`config.mk`:
```
export PLATFORM = asap7
export DESIGN_NAME = sc_level_progress
export DESIGN_NICKNAME = d
export VERILOG_FILES = /design/src/rtl/sc_level_progress.sv
export SDC_FILE = /design/constraint.sdc
export NUM_CORES = 1
export LEC_CHECK = 0
export ABC_CLOCK_PERIOD_IN_PS = 270
export BUFFER_PORTS_ARGS = -buffer_cell BUFx2_ASAP7_75t_R
export CAP_MARGIN = 40
export CORE_MARGIN = 2
export CORE_UTILIZATION = 53
export CORNER = TC
export CTS_CLUSTER_DIAMETER = 40
export DETAILED_ROUTE_END_ITERATION = 6
export GPL_TIMING_DRIVEN = 1
export PLACE_DENSITY = 0.78
export REMOVE_ABC_BUFFERS = 1
export SYNTH_ARGS = -nofsm -noshare
export SYNTH_HDL_FRONTEND = slang
export SYNTH_SLANG_ARGS = --single-unit
export TNS_END_PERCENT = 10
```
`constraint.sdc`:
```
# times in ps, capacitances in fF
create_clock -name SC_LEVEL_STATEMACHINE_CLOCK_50 -period 270 [get_ports SC_LEVEL_STATEMACHINE_CLOCK_50]
set_input_delay 40.5 -clock SC_LEVEL_STATEMACHINE_CLOCK_50 [delete_from_list [all_inputs] [get_ports SC_LEVEL_STATEMACHINE_CLOCK_50]]
set_output_delay 40.5 -clock SC_LEVEL_STATEMACHINE_CLOCK_50 [all_outputs]
set_load 2 [all_outputs]
```
`src/rtl/sc_level_progress.sv`:
```
// ---------------------------------------------------------------------------
// sc_level_progress
//   Tracks the frog's level and its progress through that level. Start begins
//   level 1. Each frog advance counts one row, saturating at PROGRESS_TARGET,
//   and a death sends progress back to 0. A finish reported while progress is
//   at target spends one ADVANCE cycle: LevelUp_Out pulses during that cycle
//   and the level increments at its end. Finishing MAX_LEVEL parks the block
//   in DONE until reset.
//
// Ports
//   SC_LEVEL_STATEMACHINE_CLOCK_50     in   50 MHz clock, rising edge
//   SC_LEVEL_STATEMACHINE_RESET_InHigh in   async reset, active high
//   Start_In                           in   game start (edge detected)
//   FrogAdvance_In                     in   frog moved one row (edge detected)
//   FrogDeath_In                       in   frog died (edge detected)
//   LevelFinished_In                   in   level-finished flag
//   StartCount_In                      in   1 = hold, advances not counted
//   CurrentLevel_Out   [LEVEL_WIDTH]   out  level number (0 = not started)
//   LvlProgressCount_Out [PROGRESS_WIDTH] out  rows advanced this level
//   LevelUp_Out                        out  one-cycle pulse per level increment
//   GameDone_Out                       out  high in DONE
// ---------------------------------------------------------------------------
module sc_level_progress #(
  parameter int LEVEL_WIDTH     = 3,
  parameter int PROGRESS_WIDTH  = 5,
  parameter int PROGRESS_TARGET = 12,
  parameter int MAX_LEVEL       = 3
) (
  input  logic                      SC_LEVEL_STATEMACHINE_CLOCK_50,
  input  logic                      SC_LEVEL_STATEMACHINE_RESET_InHigh,
  input  logic                      Start_In,
  input  logic                      FrogAdvance_In,
  input  logic                      FrogDeath_In,
  input  logic                      LevelFinished_In,
  input  logic                      StartCount_In,
  output logic [LEVEL_WIDTH-1:0]    CurrentLevel_Out,
  output logic [PROGRESS_WIDTH-1:0] LvlProgressCount_Out,
  output logic                      LevelUp_Out,
  output logic                      GameDone_Out
);

  localparam logic [PROGRESS_WIDTH-1:0] TARGET    = PROGRESS_WIDTH'(PROGRESS_TARGET);
  localparam logic [LEVEL_WIDTH-1:0]    LVL_FIRST = LEVEL_WIDTH'(1);
  localparam logic [LEVEL_WIDTH-1:0]    LVL_LAST  = LEVEL_WIDTH'(MAX_LEVEL);
  localparam logic [LEVEL_WIDTH-1:0]    LVL_FINAL = LEVEL_WIDTH'(MAX_LEVEL + 1);

  typedef enum logic [1:0] {
    ST_IDLE    = 2'd0,
    ST_PLAY    = 2'd1,
    ST_ADVANCE = 2'd2,
    ST_DONE    = 2'd3
  } state_e;

  state_e                    state_q, state_d;
  logic [LEVEL_WIDTH-1:0]    level_q, level_d;
  logic [PROGRESS_WIDTH-1:0] prog_q,  prog_d;
  logic                      lvlup_q, lvlup_d;
  logic                      done_q,  done_d;

  // Previous samples, bit order {death, advance, start}. They update every
  // cycle regardless of state, so an edge that lands in ADVANCE is consumed
  // and not seen again later.
  logic [2:0] prev_q;
  logic [2:0] in_vec;
  logic [2:0] edge_w;
  logic       start_e, adv_e, death_e;

  assign in_vec  = {FrogDeath_In, FrogAdvance_In, Start_In};
  assign edge_w  = in_vec & ~prev_q;
  assign start_e = edge_w[0];
  assign adv_e   = edge_w[1];
  assign death_e = edge_w[2];

  always_ff @(posedge SC_LEVEL_STATEMACHINE_CLOCK_50 or
              posedge SC_LEVEL_STATEMACHINE_RESET_InHigh) begin
    if (SC_LEVEL_STATEMACHINE_RESET_InHigh) begin
      state_q <= ST_IDLE;
      level_q <= '0;
      prog_q  <= '0;
      lvlup_q <= 1'b0;
      done_q  <= 1'b0;
      prev_q  <= '0;
    end else begin
      state_q <= state_d;
      level_q <= level_d;
      prog_q  <= prog_d;
      lvlup_q <= lvlup_d;
      done_q  <= done_d;
      prev_q  <= in_vec;
    end
  end

  always_comb begin
    state_d = state_q;
    level_d = level_q;
    prog_d  = prog_q;
    lvlup_d = 1'b0;
    done_d  = done_q;
    unique case (state_q)
      ST_IDLE: begin
        if (start_e) begin
          level_d = LVL_FIRST;
          prog_d  = '0;
          state_d = ST_PLAY;
        end
      end
      ST_PLAY: begin
        // Death wins over both a simultaneous advance and a qualified finish.
        if (death_e) begin
          prog_d = '0;
        end else if (LevelFinished_In && (prog_q == TARGET)) begin
          state_d = ST_ADVANCE;
          lvlup_d = 1'b1;
        end else if (adv_e && !StartCount_In && (prog_q < TARGET)) begin
          prog_d = prog_q + PROGRESS_WIDTH'(1);
        end
      end
      ST_ADVANCE: begin
        // LevelUp_Out is high during this cycle; the new level lands at its end.
        level_d = level_q + LEVEL_WIDTH'(1);
        prog_d  = '0;
        if (level_q == LVL_LAST) begin
          state_d = ST_DONE;
          done_d  = 1'b1;
        end else begin
          state_d = ST_PLAY;
        end
      end
      ST_DONE: begin
        level_d = LVL_FINAL;
        prog_d  = '0;
        done_d  = 1'b1;
      end
      default: begin
        state_d = ST_IDLE;
        level_d = '0;
        prog_d  = '0;
        done_d  = 1'b0;
      end
    endcase
  end

  assign CurrentLevel_Out     = level_q;
  assign LvlProgressCount_Out = prog_q;
  assign LevelUp_Out          = lvlup_q;
  assign GameDone_Out         = done_q;

endmodule

```
Yosys cells after proc, flatten, opt, wreduce, memory -nomap -nowiden. Cells that the tools add are included.

Mux-type cells: 17. Bitwise gates (word level): 2. Eq/ne operators: 11. Reduce and logical (&&, ||, !) cells: 13. $lt $le $gt $ge: 1. $add $sub $neg: 2.

Operator list (count): $mux 5 (4); $pmux 5 s3 (1); $pmux 3 s3 (1); $mux 2 (4); $ne 2x2->1 const B (4); $ne 3x3->1 const B (2); $pmux 2 s3 (1); $reduce_bool 3->1 (2); $add 5x1->5 const B (1); $eq 5x4->1 const B (1); $lt 5x4->1 const B (1); $eq 2x2->1 const B (2); $mux 1 (4); $reduce_and 2->1 (2); $reduce_and 4->1 (1); $add 3x1->3 const B (1); $and 3x3->3 (1); $eq 3x2->1 const B (1); $logic_and 1x1->1 (3); $mux 3 (1); $not 3->3 (1); $reduce_and 3->1 (1); $eq 2x1->1 const B (1); $logic_not 2->1 (1); other kinds (4) (4).

Flip-flop bits (word level): 15. Input port bits: 7. Logic and storage cells: 52.

Depth between registers and ports, before layout. Gate-level depths: netlist of run 1.

Depth after elaboration: 8. Mapped depth: 5. Depth with buffers taken out: 4.

Worst setup path after synthesis of run 1. Ideal clock, no wire load.

Kind: register to register. From: register state_q[1]. To: register state_q[1]. Slack: 31.2 ps. Arrival: 220.2 ps. Stages on the path, launching flop included: 6. Setup time: 18.6 ps. Required time: 251.4 ps. Path through: DFFASRHQNx1 INVx4 AOI211x1 AND4x1 BUFx6f OR2x6.

Longest elaborated chain between the ends: 3. Elaborated cells on any way between the ends: 9. Classes of those cells: eq/ne: 5; mux: 1; reduce/logical: 3.

Ends and longest elaborated chain: start: declaration (RTL line 54) `state_e state_q, state_d;`; start signal: assignment (RTL line 84) `state_q <= state_d;`; $eq 2x1->1, or another cell as far along (RTL line 99) `unique case (state_q)`; $ne 2x2->1 (no line) or $reduce_bool 3->1 (tied branches); $reduce_and 4->1 (no line).

Parallel ways exist; a longest one is shown, timed or not. A chain may end at the register's enable or synchronous reset.

Worst setup path after layout of run 1. Same ends and word-level chain as after synthesis.

==> impl_metrics.yaml, run 1 <==
pwr:
  power_density_nw_per_um2: 7420
  vdd_drop_max_mv: 2.97
  leakage_nw: 10.9
hold_path:
  hold_path.class: "primary input to register"
placement:
  dp.cells: 138
  io_buffers: 16
  gp_congestion: 0.534
  dp.final_hpwl_um: 163
  dpl_cell_area_um2: 13.7
sta:
  rsz0062_at_grt: "no"
  setup-violations-final: 0
  tightest_slew_ps: 125
  final-hold-violation-count: 0
  fin_skew_ps: 3.60
  layout_min_cycle_time_ps: 229
  relSlewSlack_pct: 60.8
  fin_setup_tns_ps: 0
  slew_violations: 0
  fmax_ghz: 4.38
  min_period_over_period_pct: 84.6
clocking:
  clk_pin_slew_ps: 28
  cts_sinks: 15
  htree_levels: 1
  cts_buffers: 3
  clk_latency_ps: 43
  cts_tree: "done"
  cts_resized: 0
  clockBufferDepth: 2
  clockRootBuffer: "BUFx2"
setup_path:
  crit_path_end_kind: "register"
  required_ps: 301
  cp.arrival_ps: 259
  cp_top_family: "simple AND/OR/NAND/NOR gates"
  crit_type: "register to register"
  crit_chain: "INVx4 > AOI211x1 > AND4x1 > OR2x6"
  cpPeakStageDelay_ps: 74
  path_buf_inv: 1
  worstPathMaxFanout: 9
  start_kind: "register"
  crit_slowest_cell: "DFFASRHQNx1"
floorplan:
  io_pins: 17
  die_h_um: 8.56
  start_util_pct: 56.9
  floorplan.die_area_um2: 73.2
  rows: 16
  die_w_um: 8.56
  core-area_um2: 19.4
drt:
  viasPerCell: 5.52
  wl_per_cell_um: 1.35
  num_vias: 801
  drt_first_pass_iters: 3
  drc: 0
  wirelength_um: 196
  initialDrtViolationCount: 48
  dr_wl_m4_um: 14
  top_layer_used: "M5"
  wl_m3_um: 91
  wirelength_m2_um: 75
  ant_nets: 0
logic_synthesis:
  synth_adder_area_share_pct: 0
  synth_commonest_cells: "DFFASRHQNx1 (15), INVx1 (15), AO21x1 (6)"
  synth_compound_gate_area_share_pct: 16.4
  synth-seq-cells: 15
  syn_area_um2: 11.0
  ys_seq_area_share_pct: 51.7
  async_flop_share_pct: 100
  ys_types: 26
  yosysWarnings: 1
  synth_ff_type: "DFFASRHQNx1"
  synthCells: 75
  synth_xor_area_share_pct: 1.46
  synth_top_area_share_pct: 51.7
  yosys-top-cells-area: "DFFASRHQNx1 (52%), INVx1 (6.0%), AO21x1 (4.8%)"
  yosys.area.top_type: "DFFASRHQNx1"
  synth-simple-area-share_pct: 22.0
  syn_avg_cell_area_um2: 0.147
  synth_comb_area_leader: "simple AND/OR/NAND/NOR gates"
final_layout:
  finish.net_count: 121
  n_fill_cell: 119
  instances_no_fill: 145
  area_growth_pct: 30.7
  multi_input_area_um2: 4.39
  fin_area_um2: 14.4
  ff_latch_area_um2: 5.69
  n_antenna_cell: 0
  post_route_cells_drive_above_1_share_pct: 33.6
grt:
  grt_max_degree: 16
  grt_overflow: 0
  grt_pass1_vias: 804
  track_usage_pct: 3.56
  grt_pass1_wl_um: 350
status:
  status: "completed"
job:
  cap_violations: 0
==> cell type report <==
cell class / instances / area share [%]
sequential: 15 / 39.5
multi-input combinational: 42 / 30.5
timing repair buffer: 21 / 10.8
tap: 32 / 6.48
inverter: 16 / 5.17
tie: 15 / 4.56
clock buffer: 4 / 2.94
==> sequential cells by signal, indices dropped and copies added (netlist names) <==
| register | cells |
|---|---|
| CurrentLevel_Out | 3 |
| GameDone_Out | 1 |
| LevelUp_Out | 1 |
| LvlProgressCount_Out | 5 |
| prev_q | 3 |
| state_q | 2 |
==> worst paths after layout <==
kind                                                startpoint                                  end  cells after the start  slack [ps]
max                                     state_q[1]$_DFFE_PP0P_               state_q[1]$_DFFE_PP0P_                      4          41
min                                             FrogAdvance_In                  prev_q[1]$_DFF_PP0_                      2          14
max reg2reg                             state_q[1]$_DFFE_PP0P_               state_q[1]$_DFFE_PP0P_                      4          41
min reg2reg                LvlProgressCount_Out[0]$_DFFE_PP0P_  LvlProgressCount_Out[0]$_DFFE_PP0P_                      1          70
max in group asynchronous   SC_LEVEL_STATEMACHINE_RESET_InHigh  LvlProgressCount_Out[1]$_DFFE_PP0P_                      2         221
min in group asynchronous   SC_LEVEL_STATEMACHINE_RESET_InHigh  LvlProgressCount_Out[3]$_DFFE_PP0P_                      2          21
==> cells in the final DEF (no fill, tap or decap) <==
cell	count
AND5x1	1
INVx1	15
AND4x1	1
OR4x2	1
AND4x2	1
BUFx3	2
OR5x1	1
OR2x6	1
OR2x2	2
OR3x1	2
OR4x1	1
INVx4	1
AND3x1	4
AOI21x1	2
AND2x2	3
NAND2x1	3
BUFx2	22
OAI22x1	1
NOR2x1	4
OA21x2	2
AO32x1	2
OA211x2	1
AOI211x1	2
DFFASRHQNx1	15
TIEHIx1	15
BUFx10	1
XOR2x2	1
AO21x1	6
==> through the flow <==
step | setup WS (ps) | power [mW] | hold WS [ps] | util, %
after floorplan | 35.7 | 0.0553 | 30.1 | -
after global placement | 48.5 | 0.0592 | 48.6 | 71.0
after detailed placement | 45.0 | 0.0594 | 48.8 | 71.0
after CTS | 41.5 | 0.107 | 12.5 | 74.3
after global routing | 34.2 | 0.110 | 11.7 | 74.3
final | 41.5 | 0.107 | 14.0 | 74.3
==> per-layer routing <==
metal	GRT usage, %	vias up
M3	6.75	36
M5	2.13	0
M2	6.80	442
M1	-	311
M4	1.78	12
M6	0	0
M7	0	-
==> power breakdown <==
group	internal (mW)	switching [mW]	total, mW
clock network	0.0269	0.0210	0.0479
registers	0.0441	0.00199	0.0461
logic	0.00488	0.00787	0.0128
total	0.0758	0.0309	0.107
==> timing repair <==
| action | CTS | global route |
|---|---|---|
| setup buffers | 0 | 0 |
| hold buffers | 3 | 0 |
| hold endpoints to repair | 3 | 0 |
==> logic make-up (layout without fill, tap and decap cells) <==
kind of cell	Yosys count	in the layout
AO/OA/AOI/OAI	16	16
flip-flops	15	15
other	1	15
buffers and inverters	17	41
XOR/XNOR	1	1
AND/OR/NAND/NOR	25	25
Note: power is estimated with default switching activity, not from simulation.
==> run 2, diff against run 1 <==
--- a/config.mk
+++ b/config.mk
@@ -5,7 +5,7 @@
 export SDC_FILE = /design/constraint.sdc
 export NUM_CORES = 1
 export LEC_CHECK = 0
-export ABC_CLOCK_PERIOD_IN_PS = 270
+export ABC_CLOCK_PERIOD_IN_PS = 220
 export BUFFER_PORTS_ARGS = -buffer_cell BUFx2_ASAP7_75t_R
 export CAP_MARGIN = 40
 export CORE_MARGIN = 2
==> constraint.sdc (replaced) <==
# times in ps, capacitances in fF
create_clock -name SC_LEVEL_STATEMACHINE_CLOCK_50 -period 220 [get_ports SC_LEVEL_STATEMACHINE_CLOCK_50]
set_input_delay 33 -clock SC_LEVEL_STATEMACHINE_CLOCK_50 [delete_from_list [all_inputs] [get_ports SC_LEVEL_STATEMACHINE_CLOCK_50]]
set_output_delay 33 -clock SC_LEVEL_STATEMACHINE_CLOCK_50 [all_outputs]
set_load 2 [all_outputs]
==> impl_metrics.yaml, run 2 (same netlist as run 1, synthesis figures left out) <==
drt:
  wl_per_cell_um: 1.34
  num_vias: 817
  wirelength_um: 201
  viasPerCell: 5.45
  initialDrtViolationCount: 18
  drc: 0
  ant_nets: 0
  drt_first_pass_iters: 3
sta:
  slew_violations: 0
  final-hold-violation-count: 0
  fmax_ghz: 4.68
  setup-violations-final: 0
  fin_skew_ps: 3.33
  fin_setup_tns_ps: 0
  layout_min_cycle_time_ps: 214
  tightest_slew_ps: 124
  relSlewSlack_pct: 61.3
  rsz0062_at_grt: "no"
  min_period_over_period_pct: 97.2
clocking:
  htree_levels: 1
  cts_buffers: 3
  clk_latency_ps: 43
  cts_tree: "done"
  clockRootBuffer: "BUFx2"
  clk_pin_slew_ps: 26
  cts_sinks: 15
  clockBufferDepth: 2
setup_path:
  crit_path_end_kind: "register"
  start_kind: "register"
  cpPeakStageDelay_ps: 75
  cp.arrival_ps: 244
  cp_top_family: "simple AND/OR/NAND/NOR gates"
  required_ps: 250
  crit_chain: "AND2x2 > AND5x1 > AND4x2 > OR3x1"
  crit_type: "register to register"
  crit_slowest_cell: "DFFASRHQNx1"
  path_buf_inv: 0
  worstPathMaxFanout: 4
pwr:
  power_density_nw_per_um2: 7930
  vdd_drop_max_mv: 2.69
  leakage_nw: 11.6
placement:
  dpl_cell_area_um2: 14.1
  dp.final_hpwl_um: 167
  dp.cells: 142
  gp_congestion: 0.505
  io_buffers: 16
floorplan:
  floorplan.die_area_um2: 73.2
  core-area_um2: 19.4
  start_util_pct: 56.9
  die_w_um: 8.56
  io_pins: 17
  rows: 16
  die_h_um: 8.56
final_layout:
  final_cell_mix: "BUFx2 (22), DFFASRHQNx1 (15), TIEHIx1 (15), INVx1 (15), BUFx3 (8)"
  area_growth_pct: 33.8
  n_antenna_cell: 0
  fin_area_um2: 14.7
  layout.cells.most_common: "BUFx2"
  instances_no_fill: 150
  finish.net_count: 126
  post_route_cells_drive_above_1_share_pct: 37.3
  largest_reg_flops: 5
  utilization_pct: 76.1
grt:
  grt_overflow: 0
  grt_max_degree: 16
  grt_pass1_vias: 759
  track_usage_pct: 3.48
  grt_pass1_wl_um: 334
hold_path:
  hold_path.class: "primary input to register"
job:
  cap_violations: 0
status:
  status: "completed"
run 2: changes by cell type in the layout (fill, tap and decap cells not counted):
cell / before / now
BUFx3: 2 / 8
AND3x2: 0 / 1
BUFx10: 1 / 0
AND3x1: 4 / 3
run 2: area by class of cell:
| type | instances | area, um^2 |
|---|---|---|
| flip-flops and latches | 15 | 5.69 |
| repair buffers | 26 | 2.01 |
| tie cells | 15 | 0.656 |
| multi-input cells | 42 | 4.40 |
| well taps | 32 | 0.933 |
| clock buffers | 4 | 0.292 |
| fillers | 110 | 4.64 |
| inverters | 16 | 0.744 |
run 2: final timing paths:
kind,to,from,slack (ps),cells past startpoint
setup / recovery,LvlProgressCount_Out[2]$_DFFE_PP0P_,LvlProgressCount_Out[4]$_DFFE_PP0P_,6,4
hold / removal,prev_q[2]$_DFF_PP0_,FrogDeath_In,7,2
setup reg to reg,LvlProgressCount_Out[2]$_DFFE_PP0P_,LvlProgressCount_Out[4]$_DFFE_PP0P_,6,4
hold reg to reg,LvlProgressCount_Out[4]$_DFFE_PP0P_,LvlProgressCount_Out[4]$_DFFE_PP0P_,70,1
max in group asynchronous,CurrentLevel_Out[1]$_DFFE_PP0P_,SC_LEVEL_STATEMACHINE_RESET_InHigh,180,2
min in group asynchronous,LvlProgressCount_Out[3]$_DFFE_PP0P_,SC_LEVEL_STATEMACHINE_RESET_InHigh,14,2
run 2: stage by stage:
stage               power, mW  setup WS (ps)  hold WS [ps]
floorplan              0.0679          -14.3          22.6
global placement       0.0738           6.26          41.1
detailed placement     0.0739           2.47          41.2
CTS                     0.117           4.73          6.96
global route            0.120           1.70          5.94
finish                  0.117           6.26          7.14
run 2: metal layers:
| metal | wire [um] | track usage [%] | vias up |
|---|---|---|---|
| M1 | - | - | 321 |
| M2 | 68 | 6.41 | 437 |
| M3 | 101 | 7.07 | 47 |
| M4 | 21 | 1.62 | 12 |
| M5 | 9 | 1.86 | 0 |
| M6 | 0 | 0 | 0 |
| M7 | 0 | 0 | - |
run 2: what timing repair did:
| item | CTS | global route |
|---|---|---|
| hold endpoints to repair | 3 | 0 |
| hold buffers | 3 | 0 |
| gates resized for setup | 0 | 2 |
| pin swaps | 1 | 0 |
| endpoints found under the setup margin | 1 | 2 |
| setup buffers | 1 | 0 |
run 2: where the power goes:
part	internal [mW]	switching (mW)	leakage (nW)	total [mW]
logic	0.00724	0.0105	8.99	0.0178
registers	0.0541	0.00168	2.38	0.0558
clock network	0.0185	0.0247	0.273	0.0432
total	0.0798	0.0370	11.6	0.117
==> run 3, diff against run 2 <==
--- a/config.mk
+++ b/config.mk
@@ -5,16 +5,15 @@
 export SDC_FILE = /design/constraint.sdc
 export NUM_CORES = 1
 export LEC_CHECK = 0
-export ABC_CLOCK_PERIOD_IN_PS = 220
+export ABC_CLOCK_PERIOD_IN_PS = 180
 export BUFFER_PORTS_ARGS = -buffer_cell BUFx2_ASAP7_75t_R
 export CAP_MARGIN = 40
 export CORE_MARGIN = 2
-export CORE_UTILIZATION = 53
+export CORE_UTILIZATION = 25
 export CORNER = TC
 export CTS_CLUSTER_DIAMETER = 40
 export DETAILED_ROUTE_END_ITERATION = 6
 export GPL_TIMING_DRIVEN = 1
-export PLACE_DENSITY = 0.78
 export REMOVE_ABC_BUFFERS = 1
 export SYNTH_ARGS = -nofsm -noshare
 export SYNTH_HDL_FRONTEND = slang
==> constraint.sdc (replaced) <==
# times in ps, capacitances in fF
create_clock -name SC_LEVEL_STATEMACHINE_CLOCK_50 -period 180 [get_ports SC_LEVEL_STATEMACHINE_CLOCK_50]
set_input_delay 27 -clock SC_LEVEL_STATEMACHINE_CLOCK_50 [delete_from_list [all_inputs] [get_ports SC_LEVEL_STATEMACHINE_CLOCK_50]]
set_output_delay 27 -clock SC_LEVEL_STATEMACHINE_CLOCK_50 [all_outputs]
set_load 2 [all_outputs]
==> impl_metrics.yaml, run 3 (same netlist as run 1, synthesis figures left out) <==
grt:
  gr-usage-m4_pct: 1.93
  grt_max_degree: 16
  top_usage_layer: "M3"
  grt_util_m2_pct: 4.93
  grt_pass1_vias: 856
  globalRoutem3Util_pct: 5.83
  track_usage_pct: 2.73
  grt_pass1_wl_um: 395
  grt_overflow: 0
final_layout:
  instances_no_fill: 175
  ff_latch_area_um2: 5.69
  n_antenna_cell: 0
  final_cell_mix: "BUFx2 (17), BUFx3 (16), DFFASRHQNx1 (15), TIEHIx1 (15), INVx1 (9)"
  utilization_pct: 41.8
  post_route_cells_drive_above_1_share_pct: 47.3
  largest_reg_flops: 5
  n_fill_cell: 206
  layout.cells.most_common: "BUFx2"
  area_growth_pct: 54.2
  multi_input_area_um2: 4.56
  finish.net_count: 137
  fin_area_um2: 17.0
setup_path:
  cpPeakStageDelay_ps: 72
  r2r_cells: 4
  worstPathMaxFanout: 3
  crit_slowest_cell: "DFFASRHQNx1"
  crit_type: "register to register"
  cp_top_family: "simple AND/OR/NAND/NOR gates"
  r2r_end: "LvlProgressCount_Out[2]$_DFFE_PP0P_"
  reg2reg_from: "LvlProgressCount_Out[3]$_DFFE_PP0P_"
  path_buf_inv: 0
  regToRegSetupSlack_ps: -33
  cp.arrival_ps: 253
  start_kind: "register"
  crit_chain: "NOR2x1 > OR5x1 > OA211x2 > OR3x1"
  required_ps: 219
  crit_path_end_kind: "register"
pwr:
  combPwrFrac_pct: 16.2
  fin_total_pwr_mw: 0.170
  clock_power_share_pct: 43.6
  netSwitchingFraction_pct: 29.7
  p_seq_share_pct: 40.3
  power_density_nw_per_um2: 10000
  vdd_drop_max_mv: 2.75
  power.switching_mw: 0.0505
  leakage_nw: 15.7
  p_int_mw: 0.120
sta:
  slew_violations: 0
  fmax_ghz: 4.69
  setup-violations-final: 16
  fin_skew_ps: 3.76
  relSlewSlack_pct: 59.8
  fin_setup_tns_ps: -316
  finalWorstSetupSlack_ps: -33.3
  min_period_over_period_pct: 118
  tightest_slew_ps: 129
  layout_min_cycle_time_ps: 213
  rsz0062_at_grt: "yes"
  final-hold-violation-count: 0
drt:
  num_vias: 875
  wirelength_um: 241
  initialDrtViolationCount: 13
  wl_per_cell_um: 1.38
  dr_wl_m4_um: 27
  drt_first_pass_iters: 2
  viasPerCell: 5.00
  wl_m3_um: 118
  drc: 0
  wirelength_m2_um: 88
  ant_nets: 0
clocking:
  clk_pin_slew_ps: 30
  clockRootBuffer: "BUFx2"
  cts_sinks: 15
  htree_levels: 1
  cts_buffers: 3
  clockBufferDepth: 2
  cts_tree: "done"
  clk_latency_ps: 44
floorplan:
  die_h_um: 10.6
  die_w_um: 10.6
  core-area_um2: 40.6
  start_util_pct: 27.1
  rows: 23
  io_pins: 17
  floorplan.die_area_um2: 113
placement:
  io_buffers: 16
  dpl_cell_area_um2: 15.3
  gp_congestion: 0.504
  dp.cells: 164
  dp.final_hpwl_um: 194
hold_path:
  hold_path.class: "primary input to async pin"
job:
  cap_violations: 0
status:
  status: "finished with violations"
  violations: "negative setup slack"
## run 3: metrics by stage
stage / worst slack, ps / hold WS (ps)
6_report: -33.3 / 7.68
5_1_grt: -37.1 / 8.17
4_1_cts: -31.2 / 7.28
3_5_place_dp: -31.1 / 34.9
3_3_place_gp: -28.4 / 35.1
2_1_floorplan: -54.3 / 16.6
## run 3: area by class of cell
cell class | count | area share [%]
Timing Repair Buffer | 37 | 20.3
Clock buffer | 4 | 2.49
Tap cell | 46 | 7.90
Inverter | 16 | 5.07
Multi-Input combinational cell | 42 | 26.9
Tie cell | 15 | 3.87
Sequential cell | 15 | 33.5
## run 3: layer usage
metal	vias up	part of all wire, %
M1	343	-
M2	482	37
M3	42	49
M4	8	11
M5	0	2.9
M6	0	0
M7	-	0
## run 3: worst max path at each step
stage,from,endpoint,slack (ps),cells past startpoint
final,LvlProgressCount_Out[3]$_DFFE_PP0P_,LvlProgressCount_Out[2]$_DFFE_PP0P_,-33,4
after global routing,LvlProgressCount_Out[3]$_DFFE_PP0P_,LvlProgressCount_Out[2]$_DFFE_PP0P_,-37,4
after CTS,LvlProgressCount_Out[3]$_DFFE_PP0P_,LvlProgressCount_Out[2]$_DFFE_PP0P_,-31,4
after detailed placement,LvlProgressCount_Out[2]$_DFFE_PP0P_,LvlProgressCount_Out[2]$_DFFE_PP0P_,-31,4
after global placement,LvlProgressCount_Out[2]$_DFFE_PP0P_,LvlProgressCount_Out[2]$_DFFE_PP0P_,-28,4
after floorplan,state_q[1]$_DFFE_PP0P_,state_q[1]$_DFFE_PP0P_,-54,4
## run 3: power groups by stage
stage / registers [mW] / logic (mW) / clock network (mW)
floorplan: 0.0708 / 0.0122 / 0
detailed placement: 0.0704 / 0.0232 / 0
global route: 0.0686 / 0.0290 / 0.0787
CTS: 0.0684 / 0.0275 / 0.0763
global placement: 0.0703 / 0.0228 / 0
finish: 0.0685 / 0.0275 / 0.0742
## run 3: what timing repair did
item | CTS | global route
hold endpoints to repair | 3 | 0
pin swaps | 7 | 2
hold buffers | 6 | 0
setup endpoints to repair | 18 | 18
resized for setup | 18 | 5
setup buffers | 1 | 0
## run 3: worst register-to-register path: stages, from the launching register on
cell,delay (ps)
DFFASRHQNx1,72
NOR2x1,22
OR5x1,47
OA211x2,36
OR3x1,32
